### src/rtl/gen_cnt_pkg.sv
// Shared types and helpers for the generic event-counter bank.
package gen_cnt_pkg;

   typedef enum logic {
      CNT_WRAP = 1'b0,
      CNT_SAT  = 1'b1
   } cnt_mode_e;

   // Channel-index width; never zero so a one-channel bank still has a port bit.
   function automatic int ch_w(input int n);
      return (n < 2) ? 1 : $clog2(n);
   endfunction

endpackage

### src/rtl/gen_cnt_ch.sv
// One counter channel: live count, sticky overflow flag and snapshot shadow register.
module gen_cnt_ch
   import gen_cnt_pkg::*;
#(
   parameter int        CNT_W       = 8,
   parameter cnt_mode_e MODE        = CNT_WRAP,
   parameter bit        CLR_ON_SNAP = 1'b0
) (
   input  logic             clk,
   input  logic             rst_n,
   input  logic             i_inc,
   input  logic             i_clr,
   input  logic             i_snap,
   output logic             o_ovf,
   output logic [CNT_W-1:0] o_shadow
);

   logic [CNT_W-1:0] r_cnt;
   logic [CNT_W-1:0] r_shadow;
   logic             r_ovf;
   logic [CNT_W-1:0] w_cnt_inc;
   logic             w_at_max;

   assign w_at_max = &r_cnt;

   generate
      if (MODE == CNT_SAT) begin : g_sat
         assign w_cnt_inc = w_at_max ? r_cnt : r_cnt + 1'b1;
      end else begin : g_wrap
         assign w_cnt_inc = r_cnt + 1'b1;
      end
   endgenerate

   // Shadow captures the pre-edge count; clr outranks the snapshot restart, which outranks inc.
   always_ff @(posedge clk or negedge rst_n) begin
      if (!rst_n) begin
         r_cnt    <= '0;
         r_shadow <= '0;
         r_ovf    <= 1'b0;
      end else begin
         if (i_snap) begin
            r_shadow <= r_cnt;
         end
         if (i_clr) begin
            r_cnt <= '0;
            r_ovf <= 1'b0;
         end else if (CLR_ON_SNAP && i_snap) begin
            r_cnt <= {{(CNT_W-1){1'b0}}, i_inc};
         end else if (i_inc) begin
            r_cnt <= w_cnt_inc;
            if (w_at_max) begin
               r_ovf <= 1'b1;
            end
         end
      end
   end

   assign o_ovf    = r_ovf;
   assign o_shadow = r_shadow;

endmodule

### src/rtl/gen_cnt_bank.sv
// Bank of NUM_CH event counters with a snapshot streamed out one channel per valid/ready beat.
//
//   state  | meaning
//   S_IDLE | no readout; a snap request is accepted and captures all shadows
//   S_SEND | presenting shadow[idx]; advances on each handshake, returns after the last channel
module gen_cnt_bank
   import gen_cnt_pkg::*;
#(
   parameter int        NUM_CH      = 4,
   parameter int        CNT_W       = 8,
   parameter cnt_mode_e MODE        = CNT_WRAP,
   parameter bit        CLR_ON_SNAP = 1'b0,
   localparam int       CH_W        = ch_w(NUM_CH)
) (
   input  logic              clk,
   input  logic              rst_n,
   input  logic [NUM_CH-1:0] inc,
   input  logic [NUM_CH-1:0] clr,
   input  logic              snap,
   input  logic              out_ready,
   output logic              out_valid,
   output logic [CH_W-1:0]   out_ch,
   output logic [CNT_W-1:0]  out_cnt,
   output logic [NUM_CH-1:0] ovf,
   output logic              busy
);

   typedef enum logic {
      S_IDLE = 1'b0,
      S_SEND = 1'b1
   } state_e;

   localparam logic [CH_W-1:0] LAST_IDX = CH_W'(NUM_CH - 1);

   state_e           r_state;
   logic [CH_W-1:0]  r_idx;
   logic             r_valid;
   logic             r_busy;
   logic             w_snap_acc;
   logic [CNT_W-1:0] w_shadow [NUM_CH];

   assign w_snap_acc = snap && (r_state == S_IDLE);

   generate
      for (genvar i = 0; i < NUM_CH; i++) begin : gen_ch
         gen_cnt_ch #(
            .CNT_W       (CNT_W),
            .MODE        (MODE),
            .CLR_ON_SNAP (CLR_ON_SNAP)
         ) u_ch (
            .clk      (clk),
            .rst_n    (rst_n),
            .i_inc    (inc[i]),
            .i_clr    (clr[i]),
            .i_snap   (w_snap_acc),
            .o_ovf    (ovf[i]),
            .o_shadow (w_shadow[i])
         );
      end
   endgenerate

   always_ff @(posedge clk or negedge rst_n) begin
      if (!rst_n) begin
         r_state <= S_IDLE;
         r_idx   <= '0;
         r_valid <= 1'b0;
         r_busy  <= 1'b0;
      end else begin
         case (r_state)
            S_IDLE: begin
               if (snap) begin
                  r_state <= S_SEND;
                  r_idx   <= '0;
                  r_valid <= 1'b1;
                  r_busy  <= 1'b1;
               end
            end
            S_SEND: begin
               if (out_ready) begin
                  if (r_idx == LAST_IDX) begin
                     r_state <= S_IDLE;
                     r_idx   <= '0;
                     r_valid <= 1'b0;
                     r_busy  <= 1'b0;
                  end else begin
                     r_idx <= r_idx + 1'b1;
                  end
               end
            end
            default: begin
               r_state <= S_IDLE;
               r_valid <= 1'b0;
               r_busy  <= 1'b0;
            end
         endcase
      end
   end

   assign out_valid = r_valid;
   assign busy      = r_busy;
   assign out_ch    = r_idx;
   assign out_cnt   = w_shadow[r_idx];

endmodule

### config.mk
export PLATFORM = asap7
export DESIGN_NAME = gen_cnt_bank
export DESIGN_NICKNAME = d
export VERILOG_FILES = /design/src/rtl/gen_cnt_pkg.sv /design/src/rtl/gen_cnt_ch.sv /design/src/rtl/gen_cnt_bank.sv
export SDC_FILE = /design/constraint.sdc
export NUM_CORES = 1
export LEC_CHECK = 0
export CAP_MARGIN = 20
export CORE_MARGIN = 0.5
export CORE_UTILIZATION = 45
export CORNER = TC
export CTS_CLUSTER_DIAMETER = 30
export DETAILED_ROUTE_END_ITERATION = 6
export DONT_BUFFER_PORTS = 1
export PLACE_DENSITY_LB_ADDON = 0.05
export SLEW_MARGIN = 20
export SYNTH_ARGS = -nofsm -noshare
export SYNTH_HDL_FRONTEND = slang
export SYNTH_SLANG_ARGS = --single-unit
### constraint.sdc
# times in ps, capacitances in fF
create_clock -name clk -period 564 [get_ports clk]
set_input_delay 112.8 -clock clk [delete_from_list [all_inputs] [get_ports clk]]
set_output_delay 112.8 -clock clk [all_outputs]
set_load 1 [all_outputs]
==> flow_summary.yaml, run 1 <==
clock_tree:
  h-tree-depth: 3
  clk_latency_ps: 63
  cts_buffers: 9
  cts-resized-gates: 0
  clockBufferDepth: 2
  cts_tree: "built"
  clock-sinks: 72
  clk_pin_slew_ps: 22
  ctsRootBufferMaster: "BUFx4"
  hold_buffers: 0
  postCtsSetupBuffers: 0
timing:
  maxSlewViolCount: 0
  rsz0062_at_grt: "no"
  setup_violations: 0
  finalCritPeriodShare: 0.800
  whs_ps: 24.0
  min_period_ps: 451
  tns_ps: 0
  setup_ws_ps: 113
  hold_viol: 0
  max_freq_mhz: 2220
  worst_pin_slew_ps: 204
  clock_skew_ps: 3.91
  slew_headroom: 0.362
global_route:
  grt_pass1_vias: 2913
  use_m4: 0.0233
  grt_pass1_wl_um: 1470
  grt_use_m3: 0.157
  use_m2: 0.213
  grtUsageTotal: 0.0846
  top_usage_layer: "M2"
  grt_start_max_net_pins: 73
  overflow: 0
floorplan:
  start_util: 0.464
  die_x_um: 11.8
  die_y_um: 11.8
  die_area_um2: 139
  rows: 39
  num_io_pins: 28
  coreArea_um2: 113
route:
  viasPerCell: 6.68
  routed_wl_um: 913
  drtIter0Drc: 89
  routed-via-count: 3271
  drt.antenna.violating_nets: 0
  wire_per_inst_um: 1.86
  first_pass_iters: 3
  drc: 0
logic_synthesis:
  synth.distinct_cells: 25
  yosys_warnings: 1
  synth_area_um2: 52.5
  syn_area_per_cell_um2: 0.153
  ys_top_cells_by_area: "DFFASRHQNx1, AND3x1, AOI21x1, NAND2x1, XOR2x2"
  yosysSeqAreaShare: 0.520
  synth_top_area_frac: 0.520
  synth-seq-cells: 72
  synthCells: 342
  synth_area_leader_cell: "DFFASRHQNx1"
critical_path:
  cp_num_buf_inv: 1
  cp.required_ps: 451
  path_cells: "INVx2, OAI21x1, AO21x1"
  worstSetupStartpointType: "flip-flop"
  arrival_ps: 338
  critPathSlowestCell: "DFFASRHQNx1"
  cpPeakStageDelay_ps: 145
  endpoint_kind: "output port"
  critPathKind: "flip-flop to output port"
  crit_fanout: 27
  path_delay_family: "flip-flops"
final_layout:
  final_cell_mix: "DFFASRHQNx1, TIEHIx1, AND3x1, AOI21x1"
  multi_input_area_um2: 22.3
  syn_to_final_growth_pct: 11.7
  finish.net_count: 419
  diodes: 0
  drive_gt1_frac: 0.177
  fill_cells: 619
  regArea_um2: 27.3
placed_design:
  dp_slack_ps: 183
  port_buffers: 0
  hpwl_um: 637
  gp_congestion: 0.572
hold_path:
  hold_class: "input port to async pin"
status:
  status: "completed"
power:
  p_leak_nw: 36.1
  peakVddDrop_v: 0.00365
  p_per_area_nw_per_um2: 8760
flow_run:
  cap_violations: 0
cells by family after synthesis:
kind of cell,count (synthesis),share of synthesized area
buf+inv,49,0.0533
xor+xnor,12,0.0367
other cells,1,0.000834
simple gates,135,0.231
compound gates,73,0.158
flops,72,0.520
cell usage after synthesis:
| cell | number |
|---|---|
| OR5x1 | 1 |
| AOI21x1 | 34 |
| OAI21x1 | 15 |
| XOR2x2 | 11 |
| AO21x1 | 8 |
| AND3x2 | 2 |
| NOR2x1 | 4 |
| OA22x2 | 1 |
| NAND2x1 | 27 |
| OR5x2 | 1 |
| XNOR2x2 | 1 |
| OA21x2 | 4 |
| INVx1 | 27 |
| OR3x1 | 15 |
| INVx2 | 1 |
| AND3x1 | 49 |
| OR2x2 | 11 |
| TIEHIx1 | 1 |
| BUFx3 | 2 |
| OA211x2 | 9 |
| OR4x1 | 13 |
| BUFx2 | 19 |
| AOI22x1 | 2 |
| DFFASRHQNx1 | 72 |
| AND2x2 | 12 |
cell type report:
cell class / count / share of cell area
clock inverter: 3 / 0.00423
multi-input combinational: 220 / 0.381
inverter: 28 / 0.0211
sequential: 72 / 0.466
tap: 78 / 0.0388
tie: 72 / 0.0537
clock buffer: 13 / 0.0274
timing repair buffer: 4 / 0.00796
report_power, final:
group	internal (W)	total [W]	switching, W
Combinational	0.0000857	0.000175	0.0000892
Clock	0.0000549	0.000108	0.0000533
Sequential	0.000182	0.000230	0.0000485
through the flow:
stage	area, um^2	instances	total power (W)	utilization
after floorplan	55.6	413	0.000392	-
after global placement	56.5	472	0.000406	0.499
after detailed placement	56.8	474	0.000410	0.502
after CTS	58.6	490	0.000517	0.518
after global routing	58.6	490	0.000533	0.518
final	58.6	490	0.000514	0.518
worst reg2reg max path: stages (launching register included):
cell	delay, ps
DFFASRHQNx1	138
INVx2	83
AND3x1	52
OA22x2	29
layer usage:
metal | wire length, um | up-vias
M1 | - | 1220
M2 | 397 | 1876
M3 | 440 | 147
M4 | 54 | 28
M5 | 20 | 0
M6 | 0 | 0
M7 | 0 | -
flip-flops by register name (all words and copies together) (netlist names):
| signal | count |
|---|---|
| gen_ch.u_ch.o_shadow | 32 |
| gen_ch.u_ch.r_cnt | 32 |
| r_state | 1 |
| gen_ch.u_ch.o_ovf | 4 |
| out_ch | 2 |
| busy | 1 |
path summary, 6_finish.rpt:
check / from / end / slack (ps) / depth (start not counted)
worst max register to register: out_ch[0] / out_ch[1] / 249 / 3
max in group asynchronous: rst_n / gen_ch[0].u_ch.o_shadow[3] / 500 / 0
min in group clk: clr[1] / gen_ch[1].u_ch.o_ovf / 36 / 1
worst min register to register: gen_ch[0].u_ch.o_ovf / gen_ch[0].u_ch.o_ovf / 57 / 1
worst max-delay path: out_ch[0] / out_cnt[0] / 113 / 3
worst min-delay path: rst_n / gen_ch[3].u_ch.r_cnt[5] / 24 / 0
Note: power is estimated with default switching activity, not from simulation.
==> inputs of run 2 (changes only) <==
Clock period 564 ps to 390 ps, I/O delays scaled along.
==> run 2 against run 1 <==
Effect of this change: clock skew is 0.23 ps higher; first-iteration DRC count is 25% lower; global-route usage is 0.54 points higher; worst hold slack worse by 6.4 ps; sequential share of layout area is 0.57 points lower; clock power is 60% higher; combinational power is 55% higher; utilization is 0.64 points higher; via count is 1.3% higher; clock-buffer cell count is 1 higher; critical endpoint is now out_cnt[7]; highest routed layer unchanged.
==> flow_summary.yaml, run 2 (synthesis results as in run 1) <==
status:
  status: "completed"
clock_tree:
  ctsRootBufferMaster: "BUFx4"
  clk_latency_ps: 63
  h-tree-depth: 3
  postCtsSetupBuffers: 0
  cts_tree: "built"
  hold_buffers: 1
  clk_pin_slew_ps: 25
  cts_buffers: 9
  clock-sinks: 72
  clockBufferDepth: 2
timing:
  max_freq_mhz: 2780
  worst_pin_slew_ps: 126
  min_period_ps: 360
  tns_ps: 0
  hold_viol: 0
  rsz0062_at_grt: "no"
  finalCritPeriodShare: 0.923
  slew_headroom: 0.605
  setup_violations: 0
  maxSlewViolCount: 0
  clock_skew_ps: 4.14
route:
  drc: 0
  routed_wl_um: 932
  wire_per_inst_um: 1.88
  routed-via-count: 3315
  first_pass_iters: 3
  drtIter0Drc: 67
  drt.antenna.violating_nets: 0
  wl_m4_um: 55
  wl_m2_um: 398
  viasPerCell: 6.68
  routed-wl-m3_um: 454
critical_path:
  r2r_setup_slack_ps: 120
  path_delay_family: "flip-flops"
  crit_path_start: "out_ch[0]"
  path_cells: "BUFx6f, INVx2, OAI21x1, AO21x1"
  endpoint_kind: "output port"
  timing.rr.start: "out_ch[0]"
  critPathSlowestCell: "DFFASRHQNx1"
  worstSetupStartpointType: "flip-flop"
  cp_num_buf_inv: 2
  crit_fanout: 18
  critPathKind: "flip-flop to output port"
  cp.depth: 4
  cpPeakStageDelay_ps: 96
  arrival_ps: 282
  reg2reg_depth: 4
  cp.required_ps: 312
  cp-endpoint: "out_cnt[7]"
  reg2reg_to: "out_ch[1]"
final_layout:
  finish.net_count: 425
  final_cell_mix: "DFFASRHQNx1, TIEHIx1, AND3x1, AOI21x1"
  design_area_um2: 59.3
  syn_to_final_growth_pct: 13.1
  regArea_um2: 27.3
  multi_input_area_um2: 22.3
  diodes: 0
  drive_gt1_frac: 0.189
  fill_cells: 601
floorplan:
  rows: 39
  num_io_pins: 28
  coreArea_um2: 113
  start_util: 0.464
  die_y_um: 11.8
  die_area_um2: 139
  die_x_um: 11.8
power:
  p_leak_nw: 36.8
  peakVddDrop_v: 0.00936
  p_per_area_nw_per_um2: 12900
placed_design:
  gp_congestion: 0.570
  hpwl_um: 648
  place_area_um2: 56.8
  port_buffers: 0
flow_run:
  cap_violations: 0
global_route:
  grt_pass1_vias: 3012
  overflow: 0
  grt_pass1_wl_um: 1550
  grtUsageTotal: 0.0900
  grt_start_max_net_pins: 73
hold_path:
  hold_class: "input port to flip-flop"
[run 2: through the flow]
step / hold slack, ps / total power (W) / std cells / util / setup WS, ps
2_1_floorplan: 54.7 / 0.000567 / 413 / - / 122
3_3_place_gp: 57.3 / 0.000593 / 475 / 0.502 / 106
3_5_place_dp: 57.6 / 0.000597 / 475 / 0.502 / 103
4_1_cts: 0.0768 / 0.000772 / 492 / 0.522 / 30.5
5_1_grt: 14.2 / 0.000798 / 496 / 0.524 / 18.2
6_report: 17.6 / 0.000767 / 496 / 0.524 / 30.0
[run 2: power breakdown]
part	switching [W]	internal, W
registers	0.0000597	0.000263
clock network	0.0000777	0.0000950
logic	0.000145	0.000127
total	0.000283	0.000484
[run 2: worst min-delay path by stage]
stage / startpoint / end / slack [ps] / cells past startpoint
global route: clr[1] / gen_ch[1].u_ch.o_ovf / 14 / 2
CTS: clr[1] / gen_ch[1].u_ch.o_ovf / 0.08 / 1
finish: clr[1] / gen_ch[1].u_ch.o_ovf / 18 / 2
floorplan: gen_ch[1].u_ch.o_shadow[7] / gen_ch[1].u_ch.o_shadow[7] / 55 / 1
global placement: gen_ch[0].u_ch.o_ovf / gen_ch[0].u_ch.o_ovf / 57 / 1
detailed placement: rst_n / gen_ch[3].u_ch.o_ovf / 58 / 0
[run 2: worst reg2reg max path, delay by kind of cell (launching register included)]
family	cells	stage delay, ps
flip-flops	1	96
buffers and inverters	2	80
AND/OR/NAND/NOR	1	48
AO/OA/AOI/OAI	1	29
[run 2: cell type report]
class / count / area share
Sequential cell: 72 / 0.460
Tap cell: 78 / 0.0383
Clock inverter: 2 / 0.00295
Tie cell: 72 / 0.0531
Inverter: 28 / 0.0209
Multi-Input combinational cell: 220 / 0.376
Timing Repair Buffer: 10 / 0.0162
Clock buffer: 14 / 0.0322
[run 2: layer usage]
metal,vias to the layer above,track usage,part of all wire
M3,141,0.168,0.49
M6,0,0,0
M1,1232,-,-
M5,0,0.0264,0.025
M4,28,0.0248,0.059
M2,1914,0.228,0.43
M7,-,0,0
